[src/rtl/pipe_ctl_if.sv]
// Pipeline-side hazard/flush signal bundle between the core stages and pipe_ctl.
// master = pipeline stages (drive status, receive stall/clear), slave = pipe_ctl.
interface pipe_ctl_if;
    logic [4:0] id_rs1;
    logic [4:0] id_rs2;
    logic       id_with_imm;
    logic       id_valid;
    logic [4:0] ex_rd;
    logic       ex_load;
    logic       ex_valid;
    logic [4:0] mem_rd;
    logic       mem_valid;
    logic       mem_busy;
    logic       mdu_start;
    logic       mdu_done;
    logic       bj_en;
    logic       trap_en;
    logic       stall_pc;
    logic       stall_ifid;
    logic       stall_idex;
    logic       clear_ifid;
    logic       clear_idex;
    logic       mdu_kill;
    logic       mdu_timeout;

    modport master (
        output id_rs1, id_rs2, id_with_imm, id_valid,
        output ex_rd, ex_load, ex_valid, mem_rd, mem_valid, mem_busy,
        output mdu_start, mdu_done, bj_en, trap_en,
        input  stall_pc, stall_ifid, stall_idex, clear_ifid, clear_idex,
        input  mdu_kill, mdu_timeout
    );

    modport slave (
        input  id_rs1, id_rs2, id_with_imm, id_valid,
        input  ex_rd, ex_load, ex_valid, mem_rd, mem_valid, mem_busy,
        input  mdu_start, mdu_done, bj_en, trap_en,
        output stall_pc, stall_ifid, stall_idex, clear_ifid, clear_idex,
        output mdu_kill, mdu_timeout
    );
endinterface

[src/rtl/pipe_ctl.sv]
// Hazard and flush controller driving fetch PC, IF/ID and ID/EX stall/clear controls.
// Define PIPE_CTL_FWD_EN when the datapath forwards; only load-use then stalls.
//
// state        | meaning
// S_RUN        | normal flow, hazards/branches/traps resolved by priority
// S_MDU_WAIT   | multi-cycle MDU op in EX, counter counts waited cycles
// S_TRAP_FLUSH | fetch redirecting after a trap, counter counts down to 0
module pipe_ctl #(
    parameter int FLUSH_CYCLES   = 2,
    parameter int MDU_MAX_CYCLES = 64
) (
    input  logic       clk,
    input  logic       rst_n,
    pipe_ctl_if.slave  bus
);

    localparam int CNT_W = ($clog2(MDU_MAX_CYCLES) > 3) ? $clog2(MDU_MAX_CYCLES) : 3;
    localparam logic [CNT_W-1:0] FLUSH_LOAD = CNT_W'(FLUSH_CYCLES - 1);
    localparam logic [CNT_W-1:0] MDU_LAST   = CNT_W'(MDU_MAX_CYCLES - 1);

    typedef enum logic [1:0] {
        S_RUN        = 2'd0,
        S_MDU_WAIT   = 2'd1,
        S_TRAP_FLUSH = 2'd2
    } state_t;

    state_t           state, state_nxt;
    logic [CNT_W-1:0] cnt, cnt_nxt;
    logic             timeout_q, timeout_set;

    logic ex_match, mem_match, load_use, hazard;
    logic sp, sif, sid, cif, cid, kill;

    assign ex_match  = (bus.ex_rd != 5'd0) &&
                       ((bus.ex_rd == bus.id_rs1) || (!bus.id_with_imm && (bus.ex_rd == bus.id_rs2)));
    assign mem_match = (bus.mem_rd != 5'd0) &&
                       ((bus.mem_rd == bus.id_rs1) || (!bus.id_with_imm && (bus.mem_rd == bus.id_rs2)));
    assign load_use  = bus.id_valid && bus.ex_valid && bus.ex_load && ex_match;

`ifdef PIPE_CTL_FWD_EN
    logic unused_mem;
    assign unused_mem = mem_match ^ bus.mem_valid;
    assign hazard     = load_use;
`else
    // Without forwarding every in-flight writer must drain past MEM first.
    assign hazard = load_use ||
                    (bus.id_valid && ((bus.ex_valid && ex_match) || (bus.mem_valid && mem_match)));
`endif

    always_ff @(posedge clk or negedge rst_n) begin
        if (!rst_n) begin
            state     <= S_RUN;
            cnt       <= '0;
            timeout_q <= 1'b0;
        end else begin
            state     <= state_nxt;
            cnt       <= cnt_nxt;
            timeout_q <= timeout_q | timeout_set;
        end
    end

    always_comb begin
        state_nxt   = state;
        cnt_nxt     = cnt;
        timeout_set = 1'b0;
        case (state)
            S_RUN: begin
                if (bus.trap_en) begin
                    state_nxt = S_TRAP_FLUSH;
                    cnt_nxt   = FLUSH_LOAD;
                end else if (!bus.bj_en && !bus.mem_busy && bus.mdu_start) begin
                    state_nxt = S_MDU_WAIT;
                    cnt_nxt   = '0;
                end
            end
            S_MDU_WAIT: begin
                if (bus.trap_en) begin
                    state_nxt = S_TRAP_FLUSH;
                    cnt_nxt   = FLUSH_LOAD;
                end else if (bus.mdu_done) begin
                    state_nxt = S_RUN;
                    cnt_nxt   = '0;
                end else if (cnt == MDU_LAST) begin
                    state_nxt   = S_RUN;
                    cnt_nxt     = '0;
                    timeout_set = 1'b1;
                end else begin
                    cnt_nxt = cnt + 1'b1;
                end
            end
            S_TRAP_FLUSH: begin
                if (bus.trap_en) begin
                    cnt_nxt = FLUSH_LOAD;
                end else if (cnt == '0) begin
                    state_nxt = S_RUN;
                end else begin
                    cnt_nxt = cnt - 1'b1;
                end
            end
            default: begin
                state_nxt = S_RUN;
                cnt_nxt   = '0;
            end
        endcase
    end

    always_comb begin
        sp   = 1'b0;
        sif  = 1'b0;
        sid  = 1'b0;
        cif  = 1'b0;
        cid  = 1'b0;
        kill = 1'b0;
        case (state)
            S_RUN: begin
                if (bus.trap_en || bus.bj_en) begin
                    cif = 1'b1;
                    cid = 1'b1;
                end else if (bus.mem_busy || bus.mdu_start) begin
                    sp  = 1'b1;
                    sif = 1'b1;
                    sid = 1'b1;
                end else if (hazard) begin
                    sp  = 1'b1;
                    sif = 1'b1;
                    cid = 1'b1;
                end
            end
            S_MDU_WAIT: begin
                if (bus.trap_en) begin
                    kill = 1'b1;
                    cif  = 1'b1;
                    cid  = 1'b1;
                end else if (bus.mdu_done) begin
                    sp = 1'b0;
                end else if (cnt == MDU_LAST) begin
                    // Abandoned op: release the pipeline together with the kill.
                    kill = 1'b1;
                end else begin
                    sp  = 1'b1;
                    sif = 1'b1;
                    sid = 1'b1;
                end
            end
            S_TRAP_FLUSH: begin
                cif = 1'b1;
                cid = bus.trap_en;
            end
            default: begin
                sp = 1'b0;
            end
        endcase
    end

    // Outputs are forced low during reset so they drop without waiting for a clock.
    assign bus.stall_pc    = rst_n & sp;
    assign bus.stall_ifid  = rst_n & sif & ~cif;
    assign bus.stall_idex  = rst_n & sid & ~cid;
    assign bus.clear_ifid  = rst_n & cif;
    assign bus.clear_idex  = rst_n & cid;
    assign bus.mdu_kill    = rst_n & kill;
    assign bus.mdu_timeout = timeout_q;

endmodule

[src/flat_wrapper.sv]
// flat-port wrapper written by rule: the top's interface ports become plain ports
module pipe_ctl_flat 
#(
    parameter int FLUSH_CYCLES   = 2,
    parameter int MDU_MAX_CYCLES = 64
)
  (clk, rst_n, bus_id_rs1, bus_id_rs2, bus_id_with_imm, bus_id_valid, bus_ex_rd, bus_ex_load, bus_ex_valid, bus_mem_rd, bus_mem_valid, bus_mem_busy, bus_mdu_start, bus_mdu_done, bus_bj_en, bus_trap_en, bus_stall_pc, bus_stall_ifid, bus_stall_idex, bus_clear_ifid, bus_clear_idex, bus_mdu_kill, bus_mdu_timeout);
  pipe_ctl_if bus_i ();
  input  logic clk;
  input  logic rst_n;
  input wire logic [$bits(bus_i.id_rs1)-1:0] bus_id_rs1;
  input wire logic [$bits(bus_i.id_rs2)-1:0] bus_id_rs2;
  input wire logic [$bits(bus_i.id_with_imm)-1:0] bus_id_with_imm;
  input wire logic [$bits(bus_i.id_valid)-1:0] bus_id_valid;
  input wire logic [$bits(bus_i.ex_rd)-1:0] bus_ex_rd;
  input wire logic [$bits(bus_i.ex_load)-1:0] bus_ex_load;
  input wire logic [$bits(bus_i.ex_valid)-1:0] bus_ex_valid;
  input wire logic [$bits(bus_i.mem_rd)-1:0] bus_mem_rd;
  input wire logic [$bits(bus_i.mem_valid)-1:0] bus_mem_valid;
  input wire logic [$bits(bus_i.mem_busy)-1:0] bus_mem_busy;
  input wire logic [$bits(bus_i.mdu_start)-1:0] bus_mdu_start;
  input wire logic [$bits(bus_i.mdu_done)-1:0] bus_mdu_done;
  input wire logic [$bits(bus_i.bj_en)-1:0] bus_bj_en;
  input wire logic [$bits(bus_i.trap_en)-1:0] bus_trap_en;
  output wire logic [$bits(bus_i.stall_pc)-1:0] bus_stall_pc;
  output wire logic [$bits(bus_i.stall_ifid)-1:0] bus_stall_ifid;
  output wire logic [$bits(bus_i.stall_idex)-1:0] bus_stall_idex;
  output wire logic [$bits(bus_i.clear_ifid)-1:0] bus_clear_ifid;
  output wire logic [$bits(bus_i.clear_idex)-1:0] bus_clear_idex;
  output wire logic [$bits(bus_i.mdu_kill)-1:0] bus_mdu_kill;
  output wire logic [$bits(bus_i.mdu_timeout)-1:0] bus_mdu_timeout;
  assign bus_i.id_rs1 = bus_id_rs1;
  assign bus_i.id_rs2 = bus_id_rs2;
  assign bus_i.id_with_imm = bus_id_with_imm;
  assign bus_i.id_valid = bus_id_valid;
  assign bus_i.ex_rd = bus_ex_rd;
  assign bus_i.ex_load = bus_ex_load;
  assign bus_i.ex_valid = bus_ex_valid;
  assign bus_i.mem_rd = bus_mem_rd;
  assign bus_i.mem_valid = bus_mem_valid;
  assign bus_i.mem_busy = bus_mem_busy;
  assign bus_i.mdu_start = bus_mdu_start;
  assign bus_i.mdu_done = bus_mdu_done;
  assign bus_i.bj_en = bus_bj_en;
  assign bus_i.trap_en = bus_trap_en;
  assign bus_stall_pc = bus_i.stall_pc;
  assign bus_stall_ifid = bus_i.stall_ifid;
  assign bus_stall_idex = bus_i.stall_idex;
  assign bus_clear_ifid = bus_i.clear_ifid;
  assign bus_clear_idex = bus_i.clear_idex;
  assign bus_mdu_kill = bus_i.mdu_kill;
  assign bus_mdu_timeout = bus_i.mdu_timeout;
  pipe_ctl #(.FLUSH_CYCLES(FLUSH_CYCLES), .MDU_MAX_CYCLES(MDU_MAX_CYCLES)) u_core (.clk(clk), .rst_n(rst_n), .bus(bus_i));
endmodule
[config.mk]
export PLATFORM = ihp-sg13g2
export DESIGN_NAME = pipe_ctl_flat
export DESIGN_NICKNAME = d
export VERILOG_FILES = /design/src/rtl/pipe_ctl_if.sv /design/src/rtl/pipe_ctl.sv /design/src/flat_wrapper.sv
export SDC_FILE = /design/constraint.sdc
export NUM_CORES = 1
export LEC_CHECK = 0
export CAP_MARGIN = 25
export CORE_AREA = 20 20 83 86
export CTS_CLUSTER_SIZE = 4
export DETAILED_ROUTE_END_ITERATION = 7
export DIE_AREA = 0 0 103 106
export DONT_BUFFER_PORTS = 1
export PLACE_DENSITY_LB_ADDON = 0.25
export SLEW_MARGIN = 20
export SYNTH_ARGS = -nofsm -noshare
export SYNTH_HDL_FRONTEND = slang
export SYNTH_SLANG_ARGS = --single-unit
[constraint.sdc]
create_clock -name clk -period 1.33 [get_ports clk]
set_input_delay 0.0665 -clock clk [delete_from_list [all_inputs] [get_ports clk]]
set_output_delay 0.0665 -clock clk [all_outputs]
set_load 0.02 [all_outputs]
[ihp-sg13g2_excerpts/config.mk]
# Some lines of ihp-sg13g2/config.mk
# The design's config.mk overrides what is set with ?=.
export DONT_USE_CELLS += \
sg13g2_lgcp_1 \
sg13g2_sighold \
sg13g2_slgcp_1 \
sg13g2_dfrbp_2
export MIN_ROUTING_LAYER    ?= Metal2
export MAX_ROUTING_LAYER    ?= Metal5
[ihp-sg13g2_excerpts/tech.lef]
# Some lines of ihp-sg13g2/lef/sg13g2_tech.lef
LAYER Metal1
  TYPE ROUTING ;
  DIRECTION HORIZONTAL ;
  PITCH 0.42 ;
  WIDTH 0.16 ;
END Metal1
LAYER Metal2
  TYPE ROUTING ;
  DIRECTION VERTICAL ;
  PITCH 0.48 ;
  WIDTH 0.20 ;
END Metal2
LAYER Metal3
  TYPE ROUTING ;
  DIRECTION HORIZONTAL ;
  PITCH 0.42 ;
  WIDTH 0.20 ;
END Metal3
LAYER Metal4
  TYPE ROUTING ;
  DIRECTION VERTICAL ;
  PITCH 0.48 ;
  WIDTH 0.20 ;
END Metal4
LAYER Metal5
  TYPE ROUTING ;
  DIRECTION HORIZONTAL ;
  PITCH 0.42 ;
  WIDTH 0.20 ;
END Metal5
# Some lines of ihp-sg13g2/lef/sg13g2_stdcell.lef
SITE CoreSite
  CLASS CORE ;
  SIZE 0.48 BY 3.78 ;
END CoreSite
[ihp-sg13g2_excerpts/setRC.tcl]
# Some lines of ihp-sg13g2/setRC.tcl
# kohm/um and pF/um, for estimates until the routed wires are extracted.
set_layer_rc -layer Metal2 -resistance 2.53519E-03 -capacitance 1.69121E-04
set_layer_rc -layer Metal3 -resistance 1.54329E-03 -capacitance 1.82832E-04
set_layer_rc -layer Metal4 -resistance 6.31424E-04 -capacitance 1.66454E-04
set_layer_rc -layer Metal5 -resistance 6.84051E-04 -capacitance 8.57431E-05
set_wire_rc -signal -resistance 2.07259E-03 -capacitance 1.73072E-04
set_wire_rc -clock -resistance 2.48603E-03 -capacitance 1.44812E-04
[ihp-sg13g2_excerpts/cells.lib]
/* An excerpt, not the whole library; the values are those that the flow read. It holds, for a
   selection of cell families, the type with the most instances after synthesis (run 1). Some cells
   of the worst setup path after synthesis (run 1) are included. Some of that path's arcs have their
   delay table, with only the index points near the path's slews and loads. Where several tables fit
   an arc's edges, the slowest sets its delay; tables that set no delay on this path are left out.
   Further tables are examples, with their first few index points only. Everything else is left out.
   */
/* ihp-sg13g2/lib/sg13g2_stdcell_typ_1p20V_25C.lib */
library (sg13g2_stdcell_typ_1p20V_25C) {
  delay_model : table_lookup;
  capacitive_load_unit (1,pf);
  leakage_power_unit : "1pW";
  time_unit : "1ns";
  voltage_unit : "1V";
  nom_temperature : 25;
  nom_voltage : 1.2;
  operating_conditions (sg13g2_stdcell_typ_1p20V_25C) {
    process : 1;
    temperature : 25;
    voltage : 1.2;
  }
  power_lut_template (POWER_7x7ds1) {
    variable_1 : input_transition_time;
    variable_2 : total_output_net_capacitance;
  }
  lu_table_template (TIMING_DELAY_7x7ds1) {
    variable_1 : input_net_transition;
    variable_2 : total_output_net_capacitance;
  }
  cell (sg13g2_a21oi_1) {
    area : 9.072;
    cell_leakage_power : 114.477;
    pin (Y) {
      direction : "output";
      function : "!((A1*A2)+B1)";
      internal_power () {
        related_pin : "B1";
        rise_power (POWER_7x7ds1) {
          index_1 ("0.0186, 0.0966, 0.174");
          index_2 ("0.001, 0.0234, 0.039");
          values ( \
            "0.00220478, 0.00264468, 0.0026041", \
            "0.00214634, 0.00240001, 0.00244723", \
            "0.00229774, 0.00232475, 0.00238325" \
          );
        }
      }
    }
    pin (A1) {
      direction : "input";
      capacitance : 0.00301392;
    }
    pin (A2) {
      direction : "input";
      capacitance : 0.00304949;
    }
    pin (B1) {
      direction : "input";
      capacitance : 0.00287829;
    }
  }
  cell (sg13g2_a221oi_1) {
    area : 14.5152;
    pin (Y) {
      direction : "output";
      function : "!((A1*A2)+(B1*B2)+C1)";
      timing () {
        related_pin : "A1";
        timing_sense : negative_unate;
        timing_type : combinational;
        when : "(A2 * B1 * !B2 * !C1)";
        cell_rise (TIMING_DELAY_7x7ds1) {
          index_1 ("0.0186, 0.0966");
          index_2 ("0.001, 0.0234");
          values ( \
            "0.10679, 0.30735", \
            "0.135137, 0.3378" \
          );
        }
      }
    }
    pin (A1) {
      direction : "input";
      capacitance : 0.00296655;
    }
    pin (A2) {
      direction : "input";
      capacitance : 0.00300247;
    }
    pin (B1) {
      direction : "input";
      capacitance : 0.00292453;
    }
    pin (B2) {
      direction : "input";
      capacitance : 0.00302059;
    }
    pin (C1) {
      direction : "input";
      capacitance : 0.0028559;
    }
  }
  cell (sg13g2_buf_1) {
    area : 7.2576;
    pin (X) {
      direction : "output";
      function : "A";
      timing () {
        related_pin : "A";
        timing_sense : positive_unate;
        timing_type : combinational;
        cell_rise (TIMING_DELAY_7x7ds1) {
          index_1 ("0.0966, 0.174");
          index_2 ("0.001, 0.0234");
          values ( \
            "0.0829743, 0.149228", \
            "0.103788, 0.170779" \
          );
        }
      }
    }
    pin (A) {
      direction : "input";
      capacitance : 0.00226339;
    }
  }
  cell (sg13g2_dfrbpq_1) {
    area : 48.9888;
    pin (Q) {
      direction : "output";
      function : "IQ";
      timing () {
        related_pin : "CLK";
        timing_sense : non_unate;
        timing_type : rising_edge;
        cell_fall (TIMING_DELAY_7x7ds1) {
          index_1 ("0.0186, 0.0966");
          index_2 ("0.001, 0.0234");
          values ( \
            "0.154285, 0.209118", \
            "0.191894, 0.246853" \
          );
        }
      }
    }
    pin (CLK) {
      direction : "input";
      capacitance : 0.00276968;
    }
    pin (D) {
      direction : "input";
      capacitance : 0.00141962;
    }
    pin (RESET_B) {
      direction : "input";
      capacitance : 0.00508666;
    }
    ff (IQ,IQN) {
      clear : "RESET_B'";
      clocked_on : "CLK";
      next_state : "D";
    }
  }
  cell (sg13g2_nand2b_1) {
    area : 9.072;
    pin (Y) {
      direction : "output";
      function : "!(!A_N*B)";
      timing () {
        related_pin : "B";
        timing_sense : negative_unate;
        timing_type : combinational;
        cell_fall (TIMING_DELAY_7x7ds1) {
          index_1 ("0.174, 0.3294");
          index_2 ("0.001, 0.0234");
          values ( \
            "0.0754259, 0.198831", \
            "0.0940075, 0.24977" \
          );
        }
      }
    }
    pin (A_N) {
      direction : "input";
      capacitance : 0.00224218;
    }
    pin (B) {
      direction : "input";
      capacitance : 0.00302537;
    }
  }
  cell (sg13g2_nor2_1) {
    area : 7.2576;
    cell_leakage_power : 82.9235;
    pin (Y) {
      direction : "output";
      function : "!(A+B)";
    }
    pin (A) {
      direction : "input";
      capacitance : 0.00304068;
    }
    pin (B) {
      direction : "input";
      capacitance : 0.00291906;
    }
  }
  cell (sg13g2_nor3_2) {
    area : 16.3296;
    pin (Y) {
      direction : "output";
      function : "!(A+B+C)";
      timing () {
        related_pin : "C";
        timing_sense : negative_unate;
        timing_type : combinational;
        cell_rise (TIMING_DELAY_7x7ds1) {
          index_1 ("0.0186, 0.0966");
          index_2 ("0.001, 0.0468, 0.078");
          values ( \
            "0.0462979, 0.253526, 0.390759", \
            "0.0695274, 0.282839, 0.420789" \
          );
        }
      }
    }
    pin (A) {
      direction : "input";
      capacitance : 0.00575969;
    }
    pin (B) {
      direction : "input";
      capacitance : 0.0057518;
    }
    pin (C) {
      direction : "input";
      capacitance : 0.00557185;
    }
  }
  cell (sg13g2_xor2_1) {
    area : 14.5152;
    cell_leakage_power : 184.817;
    pin (X) {
      direction : "output";
      function : "(A^B)";
      internal_power () {
        related_pin : "B";
        rise_power (POWER_7x7ds1) {
          index_1 ("0.0186, 0.0966, 0.174");
          index_2 ("0.001, 0.0234");
          values ( \
            "0.00742155, 0.00698425", \
            "0.00669373, 0.00663575", \
            "0.00653117, 0.00655329" \
          );
        }
      }
    }
    pin (A) {
      direction : "input";
      capacitance : 0.00574527;
    }
    pin (B) {
      direction : "input";
      capacitance : 0.00513561;
    }
  }
}
# Word-level counts from Yosys, hierarchy flattened
# Cells that the tools add are included.
# W data, S select, Z words.
[totals] ff_bits=9 input_bits=32 out_inout_bits=7 word_cells=92
[classes] n_addsub=2 eq_ne=12 muxes=38 bitwise=10 reduce_logical=27
[op_table] op="$mux W6" n=7
[op_table] op="$eq A5 B5 Y1" n=4
[op_table] op="$mux W1" n=18
[op_table] op="$pmux W6 S3" n=1
[op_table] op="$mux W2" n=7
[op_table] op="$logic_and A1 B1 Y1" n=12
[op_table] op="$reduce_bool A5 Y1" n=2
[op_table] op="$and A1 B1 Y1" n=7
[op_table] op="$add A6 B1 Y6 const B" n=1
[op_table] op="$eq A6 B6 Y1 const B" n=1
[op_table] op="$logic_not A6 Y1" n=1
[op_table] op="$logic_or A1 B1 Y1" n=6
[op_table] op="$pmux W1 S3" n=2
[op_table] op="$pmux W2 S3" n=1
[op_table] op="$sub A6 B1 Y6 const B" n=1
[op_table] op="$ne A4 B3 Y1 const B" n=1
[op_table] op="$pmux W1 S2" n=2
[op_table] op="$reduce_and A4 Y1" n=1
[op_table] op="$logic_not A1 Y1" n=3
[op_table] op="$ne A3 B2 Y1 const B" n=1
[op_table] op="$ne A3 B3 Y1 const B" n=1
[op_table] op="$eq A2 B1 Y1 const B" n=1
[op_table] op="$eq A2 B2 Y1 const B" n=1
[op_table] op="$logic_not A2 Y1" n=1
[op_table] op="5 further kinds" n=6

# Logic depth before layout (Yosys ltp)
# Gate-level depths: netlist (run 1).
[logic_depth] word_depth=14 mapped_depth=7 mapped_depth_nobuf=5

# Least setup slack after synthesis (run 1)
# No wires, ideal clock.
[synth_path] kind="register to output" startpoint="reg u_core.state[1]" endpoint="out bus_stall_pc" arrival_ns=1.334 required_ns=1.263 slack_ns=-0.071 stages_incl_launch_ff=8 path_buffers=2 path_cell_list="dfrbpq_1 > buf_16 > nand2b_2 > nor3_2 > nand2b_1 > a221oi_1 > nand3b_1 > buf_1"
[synth_via] elab_chain_cells=3 elab_cells_between_ends=4 cone_classes="eq/ne: 1; mux: 1; bitwise: 1; reduce/logical: 1"
[synth_rtl] item="from (decl)" line_no="pipe_ctl.sv:27" rtl="state_t state, state_nxt;"
[synth_rtl] item="from (signal assigned)" line_no="pipe_ctl.sv:56" rtl="state <= state_nxt;"
[synth_rtl] item="$eq A2 B1 Y1 / $logic_not A2 Y1 (equally long branches)" line_no="pipe_ctl.sv:114" rtl="case (state)"
[synth_rtl] item="$pmux W1 S2 (*)" line_no="pipe_ctl.sv:114"
[synth_rtl] item="$and A1 B1 Y1 (*)" line_no="pipe_ctl.sv:156" rtl="assign bus.stall_pc = rst_n & sp;"
[synth_rtl] item="to (decl)" line_no="flat_wrapper.sv:25" rtl="output wire logic [$bits(bus_i.stall_pc)-1:0] bus_stall_pc;"
# Mark *: on every way between the ends. The rest lies on a longest branch, timed or not.

# Worst setup path in the final report (run 1)
[layout_path] startpoint="reg u_core.state[1]" endpoint="out bus_stall_idex"
[layout_via] elab_chain_cells=4 elab_cells_between_ends=8 cone_classes="eq/ne: 2; mux: 2; bitwise: 3; reduce/logical: 1"
[layout_rtl] item="$eq A2 B1 Y1 (tied with other cells)" line_no="pipe_ctl.sv:114"
[layout_rtl] item="$pmux W1 S2 / $pmux W1 S3 (equally long branches)" line_no="pipe_ctl.sv:114"
[layout_rtl] item="$and A1 B1 Y1 / $not A1 Y1 (equally long branches)" line_no="pipe_ctl.sv:158" rtl="assign bus.stall_idex = rst_n & sid & ~cid;"
[layout_rtl] item="$and A1 B1 Y1 (*)" line_no="pipe_ctl.sv:158"
[layout_rtl] item="to (decl)" line_no="flat_wrapper.sv:27" rtl="output wire logic [$bits(bus_i.stall_idex)-1:0] bus_stall_idex;"
# Marked as above.

# Use of the excerpt's cells after synthesis (run 1)
[synth_cells_by_type] cell="xor2_1" n=20 area_um2=290.3
[synth_cells_by_type] cell="a21oi_1" n=15 area_um2=136.1
[synth_cells_by_type] cell="nor2_1" n=13 area_um2=94.3
[synth_cells_by_type] cell="dfrbpq_1" n=9 area_um2=440.9
[synth_cells_by_type] cell="nand2b_1" n=3 area_um2=27.2
[synth_cells_by_type] cell="a221oi_1" n=2 area_um2=29.0
[synth_cells_by_type] cell="buf_1" n=2 area_um2=14.5
[synth_cells_by_type] cell="nor3_2" n=1 area_um2=16.3
[synth_cells_by_type] cell="types not in the excerpt (26)" n=85 area_um2=903.4
[synth_cells_by_type] cell="all cells" n=150 area_um2=1952.1

# Slew, load and delay along the worst setup path after synthesis (run 1)
# No wires, ideal clock.
[synth_path_start] kind="register to output" launch_clock_arrival_ns=0.0000
[synth_path_arcs] cell="dfrbpq_1" pins="CLK->Q" edges="rise->fall" input_slew_ns=0.0000 load_pF=0.0168 cell_delay_ns=0.1839
[synth_path_arcs] cell="buf_16" pins="A->X" edges="fall->fall" input_slew_ns=0.0597 load_pF=0.0285 cell_delay_ns=0.0876
[synth_path_arcs] cell="nand2b_2" pins="A_N->Y" edges="fall->fall" input_slew_ns=0.0227 load_pF=0.0141 cell_delay_ns=0.1161
[synth_path_arcs] cell="nor3_2" pins="C->Y" edges="fall->rise" input_slew_ns=0.0569 load_pF=0.0303 cell_delay_ns=0.1924
[synth_path_arcs] cell="nand2b_1" pins="B->Y" edges="rise->fall" input_slew_ns=0.2240 load_pF=0.0030 cell_delay_ns=0.0933
[synth_path_arcs] cell="a221oi_1" pins="A1->Y" edges="fall->rise" input_slew_ns=0.0558 load_pF=0.0222 cell_delay_ns=0.3115
[synth_path_arcs] cell="nand3b_1" pins="A_N->Y" edges="rise->rise" input_slew_ns=0.3421 load_pF=0.0223 cell_delay_ns=0.2056
[synth_path_arcs] cell="buf_1" pins="A->X" edges="rise->rise" input_slew_ns=0.1142 load_pF=0.0200 cell_delay_ns=0.1440
[synth_capture] arrival_ns=1.3344 required_ns=1.2635 slack_ns=-0.0709

==> results of run 1 <==
==> state kept, by name (all words and copies together), names as in the netlist <==
register,cells
u_core.bus.mdu_timeout,1
u_core.state,2
u_core.cnt,6
==> stage by stage <==
step	instances	hold slack, ns
2_1_floorplan	150	0.164
4_1_cts	156	0.00227
5_1_grt	161	0.0103
3_5_place_dp	152	0.173
6_report	161	0.00277
3_3_place_gp	152	0.175
==> worst max-delay path by stage <==
stage / from / end / slack (ns) / cells after the start
final: u_core.state[1]$_DFFE_PN0P_ / bus_stall_idex / 0.09 / 6
after global placement: u_core.state[0]$_DFFE_PN0P_ / u_core.cnt[1]$_DFFE_PN0P_ / 0.22 / 5
after global routing: u_core.cnt[0]$_DFFE_PN0P_ / bus_stall_ifid / -0.005 / 6
after floorplan: u_core.state[1]$_DFFE_PN0P_ / bus_stall_pc / -0.07 / 7
after detailed placement: u_core.cnt[3]$_DFFE_PN0P_ / u_core.cnt[3]$_DFFE_PN0P_ / 0.21 / 5
after CTS: u_core.state[1]$_DFFE_PN0P_ / bus_stall_ifid / 0.05 / 6
==> layout make-up <==
class	count	area, um2
clock buffer	3	27.2
clock inverter	1	5.44
fill	242	1760
inverter	11	59.9
multi-input combinational	123	1340
sequential	9	448
timing repair buffer	14	136
==> metal layers <==
| metal | up-vias | part of all wire |
|---|---|---|
| Metal3 | 35 | 0.42 |
| Metal4 | 0 | 0.032 |
| Metal2 | 510 | 0.55 |
| Metal5 | - | 0 |
| Metal1 | 553 | - |
==> cells in the mapped netlist (all sizes together) (2+ instances only) <==
master and instances:
o21ai 8, nand2 6, nor2 13, a22oi 5, or3 5, a221oi 2
a21oi 16, or2 5, inv 11, nor2b 6, xor2 20, nand3 7
nor4 8, nand2b 5, nand3b 3, buf 7, dfrbpq 9, nor3 7
==> cells by family after synthesis <==
group           count (synthesis)
mux                             2
flops                           9
simple gates                   69
xor+xnor                       20
buf+inv                        18
compound gates                 32
==> what timing repair did <==
| action | in CTS | in global routing |
|---|---|---|
| endpoints found under the setup margin | 0 | 2 |
| hold buffers | 0 | 2 |
| gates resized for setup | 0 | 5 |
| endpoints found under the hold margin | 0 | 8 |
| setup buffers | 0 | 3 |
==> power breakdown <==
group	switching, mW	internal [mW]
clock	0.0710	0.0474
sequential	0.0676	0.476
combinational	0.265	0.247
==> results.py, run 1 <==
metrics = {
    "hold_path": {
        "hold_path_startpoint": "bus_trap_en",
        "min_to": "u_core.state[1]$_DFFE_PN0P_",
        "min_path_cells": 2,
        "hp-class": "input pin to flip-flop",
    },
    "setup_path": {
        "path_class": "flip-flop to primary output",
        "startpoint_type": "flip-flop",
        "critPathMaxStageDelay_ns": 0.24,
        "crit_path_cell_trace": "nand2b_2 -> nor3_2 -> nand2b_1 -> a221oi_1 -> buf_1 -> buf_1",
        "cp.required_ns": 1.26,
        "end_kind": "primary output",
        "reg2reg_slack_ns": 0.19,
        "critPathBufInv": 2,
        "rr_endpoint": "u_core.cnt[1]$_DFFE_PN0P_",
        "critPathMostFrequentCell": "buf_1",
        "worst-path-max-fanout": 6,
        "critPathTopFamily": "simple AND/OR/NAND/NOR gates",
        "crit_slowest_cell": "dfrbpq_1",
        "critPathArrivalTime_ns": 1.18,
        "regToRegStartpoint": "u_core.state[0]$_DFFE_PN0P_",
        "r2r_cells": 5,
    },
    "grt": {
        "grt_use_metal2": 0.141,
        "antenna_found_initial": 0,
        "grtUsagemetal3": 0.0823,
        "grt_overflow_total": 0,
        "grt_pass1_wl_mm": 6.54,
        "grt_max_degree": 16,
        "top_usage_layer": "Metal2",
        "use_metal4": 0,
        "grt_pass1_vias": 1036,
        "grt_usage": 0.0536,
    },
    "finish": {
        "final_common_cell": "xor2_1",
        "nets": 194,
        "insertedDiodeCount": 0,
        "layout-drive-gt1-share": 0.0994,
        "syn_to_final_growth_pct": 3.25,
        "layout_common_cells": "xor2_1, a21oi_1, nor2_1, inv_1, buf_1",
        "final_util": 0.534,
        "stdcell_area_mm2": 0.00202,
    },
    "place": {
        "place_congestion": 0.606,
        "dpl_cell_area_mm2": 0.00192,
        "dp_hpwl_mm": 3.57,
        "io_buffers": 0,
        "post-place-ws_ns": 0.209,
    },
    "die": {
        "num_io_pins": 39,
        "taps": 0,
        "core_mm2": 0.00377,
        "rows": 16,
        "fp.dieArea_mm2": 0.0109,
        "dieHeight_um": 106,
        "start_util": 0.517,
        "fp.dieW_um": 103,
    },
    "logic_synthesis": {
        "yosysWarnings": 1,
        "synth-seq-area-share": 0.226,
        "synth_compound_area_frac": 0.163,
        "synth.cell_area_mm2": 0.00195,
        "syn_inst": 150,
        "synth_mux_area_frac": 0.0288,
        "synth.avg_cell_area_um2": 13.0,
        "synth_comb_area_leader": "simple AND/OR/NAND/NOR gates",
        "ys_top_cells_by_area": "dfrbpq_1, xor2_1, a21oi_1, nor2_1, nor4_1",
        "synth_nets": 182,
        "ys.flop_type": "dfrbpq_1",
        "yosysUniqueCellTypes": 34,
        "ys_ff_latch": 9,
        "synth-simple-area-share": 0.343,
        "synth_top_cell_area_share": 0.226,
        "yosys.area.top_type": "dfrbpq_1",
        "synth_xor_area_frac": 0.149,
    },
    "clock_tree": {
        "h-tree-depth": 1,
        "cts_tree": "done",
        "clock-sinks": 9,
        "clk_latency_ns": 0.17,
        "path_clk_slew_ns": 0.06,
        "cts_buffers": 3,
        "cts_buffer_depth": 2,
        "cts_root_buffer": "buf_2",
    },
    "outcome": {
        "status": "finished, final reports clean",
    },
    "sta": {
        "finalHoldViolations": 0,
        "min_period_ns": 1.24,
        "finalSetupViolations": 0,
        "slew_headroom": 0.874,
        "setup_slack_ns": 0.0869,
        "maxClockFrequency_ghz": 0.804,
        "fin_setup_tns_ns": 0,
        "rsz0062_at_grt": "yes",
        "clock_skew_ns": 0.00477,
        "finalMaxSlewViolations": 0,
        "tightest_slew_ns": 0.316,
        "finalCritPeriodShare": 0.935,
        "drv_fanout": 0,
    },
    "pwr": {
        "power_mw": 1.17,
        "cellLeakagePower_nw": 115,
        "p_per_area_mw_per_mm2": 583,
        "worst_ir_drop_vdd_mv": 3.35,
    },
    "routing": {
        "antenna_left": 0,
        "metal4_length_um": 145,
        "drc": 0,
        "wl_metal2_mm": 2.48,
        "wire_per_inst_um": 28.2,
        "drt_wl_total_mm": 4.55,
        "dr.pass1.iters": 4,
        "drt_iter0_drc": 91,
        "wl_metal3_mm": 1.92,
        "dr_total_vias": 1098,
        "routed_via_density": 6.82,
    },
    "run": {
        "drv_cap": 0,
    },
}
Note: power is estimated with default switching activity, not from simulation.
==> run 2, diff against run 1 <==
--- a/config.mk
+++ b/config.mk
@@ -6,12 +6,14 @@
 export NUM_CORES = 1
 export LEC_CHECK = 0
 export CAP_MARGIN = 25
-export CORE_AREA = 20 20 83 86
+export CORE_MARGIN = 20
+export CORE_UTILIZATION = 50
 export CTS_CLUSTER_SIZE = 4
 export DETAILED_ROUTE_END_ITERATION = 7
-export DIE_AREA = 0 0 103 106
 export DONT_BUFFER_PORTS = 1
 export PLACE_DENSITY_LB_ADDON = 0.25
+export REMOVE_ABC_BUFFERS = 1
+export SETUP_SLACK_MARGIN = 0.1
 export SLEW_MARGIN = 20
 export SYNTH_ARGS = -nofsm -noshare
 export SYNTH_HDL_FRONTEND = slang
==> run 2 against run 1 <==
  * Clock power about the same
  * Critical endpoint is now u_core.cnt[4]$_DFFE_PN0P_
  * Sequential power about the same
  * Highest routed layer is now Metal5
  * Sequential cell count unchanged
  * Largest cell class unchanged
  * Critical path depth increased by 1
  * Design area up 8.6%
  * Die area shrank 3.8%
  * Global-route usage rose by 0.49 points
  * Hold slack improved by 0.014 ns
  * Sequential share of layout area fell by 1.4 points
  * Register-to-register slack got worse by 0.06 ns
  * Via count is 8.3% higher
==> results.py, run 2 (same netlist as run 1, synthesis figures left out) <==
metrics = {
    "place": {
        "place_inst": 153,
        "io_buffers": 0,
        "dp_hpwl_mm": 3.55,
        "dpl_cell_area_mm2": 0.00192,
        "place_congestion": 0.600,
    },
    "finish": {
        "top_register": "u_core.cnt",
        "layout_common_cells": "buf_1, xor2_1, a21oi_1, inv_1, nor2_1",
        "layout-drive-gt1-share": 0.125,
        "final_common_cell": "buf_1",
        "final.fill_count": 202,
        "nets": 217,
        "final_util": 0.623,
        "syn_to_final_growth_pct": 12.1,
        "final-seq-area_um2": 455,
        "insertedDiodeCount": 0,
        "instances_no_fill": 184,
        "stdcell_area_mm2": 0.00219,
        "multiInputGateArea_mm2": 0.00134,
        "largest_reg_flops": 6,
    },
    "die": {
        "fp.dieW_um": 102,
        "taps": 0,
        "fp.dieArea_mm2": 0.0105,
        "start_util": 0.556,
        "core_mm2": 0.00351,
        "num_io_pins": 39,
        "rows": 15,
        "dieHeight_um": 102,
    },
    "grt": {
        "grt_pass1_vias": 1019,
        "grt_usage": 0.0584,
        "antenna_found_initial": 0,
        "grt_overflow_total": 0,
        "grt_pass1_wl_mm": 6.84,
        "grt_max_degree": 16,
    },
    "sta": {
        "rsz0062_at_grt": "yes",
        "drv_fanout": 0,
        "min_period_ns": 1.20,
        "tightest_slew_ns": 0.285,
        "slew_headroom": 0.886,
        "finalSetupViolations": 0,
        "finalHoldViolations": 0,
        "finalMaxSlewViolations": 0,
        "clock_skew_ns": 0.00350,
        "finalCritPeriodShare": 0.906,
        "maxClockFrequency_ghz": 0.830,
        "fin_setup_tns_ns": 0,
    },
    "clock_tree": {
        "cts_tree": "done",
        "cts_buffer_depth": 2,
        "path_clk_slew_ns": 0.07,
        "cts_buffers": 3,
        "h-tree-depth": 1,
        "clock-sinks": 9,
        "cts_root_buffer": "buf_2",
        "clk_latency_ns": 0.17,
    },
    "pwr": {
        "swShare": 0.347,
        "p_seq_frac": 0.428,
        "combPwrFrac": 0.478,
        "switching_power_mw": 0.442,
        "p_int_mw": 0.831,
        "worst_ir_drop_vdd_mv": 5.39,
        "clkPwrFrac": 0.094,
        "p_per_area_mw_per_mm2": 582,
        "cellLeakagePower_nw": 90.3,
        "power_mw": 1.27,
    },
    "routing": {
        "antenna_left": 0,
        "wl_metal2_mm": 2.61,
        "dr.pass1.iters": 4,
        "metal4_length_um": 362,
        "dr_total_vias": 1189,
        "drc": 0,
        "wire_per_inst_um": 26.6,
        "drt_wl_total_mm": 4.90,
        "maxUsedRoutingLayer": "Metal5",
        "routed_via_density": 6.46,
        "wl_metal3_mm": 1.93,
        "drt_iter0_drc": 87,
    },
    "run": {
        "drv_cap": 0,
    },
    "setup_path": {
        "reg2reg_slack_ns": 0.13,
        "critPathMostFrequentCell": "buf_1",
        "critPathMaxStageDelay_ns": 0.28,
        "cp.required_ns": 1.39,
        "rr_endpoint": "u_core.cnt[4]$_DFFE_PN0P_",
        "r2r_cells": 7,
        "startpoint_type": "flip-flop",
        "end_kind": "flip-flop",
        "worst-path-max-fanout": 6,
        "regToRegStartpoint": "u_core.cnt[3]$_DFFE_PN0P_",
        "crit_path_cell_trace": "buf_1 -> or4_1 -> nor3_1 -> a21oi_2 -> buf_1 -> a21oi_1 -> nor2b_1",
        "path_class": "flip-flop to flip-flop",
        "critPathArrivalTime_ns": 1.26,
        "crit_slowest_cell": "or4_1",
    },
    "hold_path": {
        "min_path_cells": 2,
        "hold_path_startpoint": "bus_trap_en",
        "min_to": "u_core.state[0]$_DFFE_PN0P_",
        "hp-class": "input pin to flip-flop",
    },
    "outcome": {
        "status": "finished, final reports clean",
    },
}
## run 2: critical path, delay by kind of cell, from the launching register on
kind | cells | cell delay, ns
flops | 1 | 0.21
simple gates | 3 | 0.49
compound gates | 2 | 0.23
buf+inv | 2 | 0.18
## run 2: power by group through the flow
stage | sequential (mW) | clock, mW | combinational [mW]
detailed placement | 0.556 | 0 | 0.466
floorplan | 0.550 | 0 | 0.360
CTS | 0.556 | 0.120 | 0.481
global placement | 0.552 | 0 | 0.454
finish | 0.545 | 0.119 | 0.609
global route | 0.551 | 0.132 | 0.658
## run 2: area by class of cell
class	count	area share
Inverter	11	0.0274
Clock buffer	3	0.0124
Clock inverter	1	0.00249
Timing Repair Buffer	37	0.136
Multi-Input combinational cell	123	0.614
Sequential cell	9	0.208
## run 2: per-stage QoR
step / worst slack (ns) / hold slack (ns)
2_1_floorplan: 0.0435 / 0.161
3_3_place_gp: 0.157 / 0.172
3_5_place_dp: 0.145 / 0.171
4_1_cts: 0.107 / 0.0409
5_1_grt: 0.0523 / 0.0114
6_report: 0.126 / 0.0166
## run 2: worst max-delay path by stage
stage,start,to,slack (ns),depth (start not counted)
after detailed placement,u_core.state[0]$_DFFE_PN0P_,u_core.cnt[3]$_DFFE_PN0P_,0.14,5
after floorplan,u_core.state[1]$_DFFE_PN0P_,bus_stall_ifid,0.04,5
after CTS,u_core.state[1]$_DFFE_PN0P_,bus_stall_pc,0.11,6
after global routing,u_core.cnt[3]$_DFFE_PN0P_,u_core.cnt[4]$_DFFE_PN0P_,0.05,7
final,u_core.cnt[3]$_DFFE_PN0P_,u_core.cnt[4]$_DFFE_PN0P_,0.13,7
after global placement,u_core.state[1]$_DFFE_PN0P_,bus_stall_ifid,0.16,6
## run 2: metal layers
metal	GRT usage	vias to the layer above
Metal1	-	600
Metal4	0	2
Metal5	0	-
Metal3	0.0834	71
Metal2	0.160	516
## run 2: timing repair
item / CTS / global route
pin swaps: 3 / 6
endpoints found under the setup margin: 3 / 6
gates resized for setup: 4 / 6
endpoints found under the hold margin: 10 / 0
setup buffers: 3 / 21
hold buffers: 2 / 0
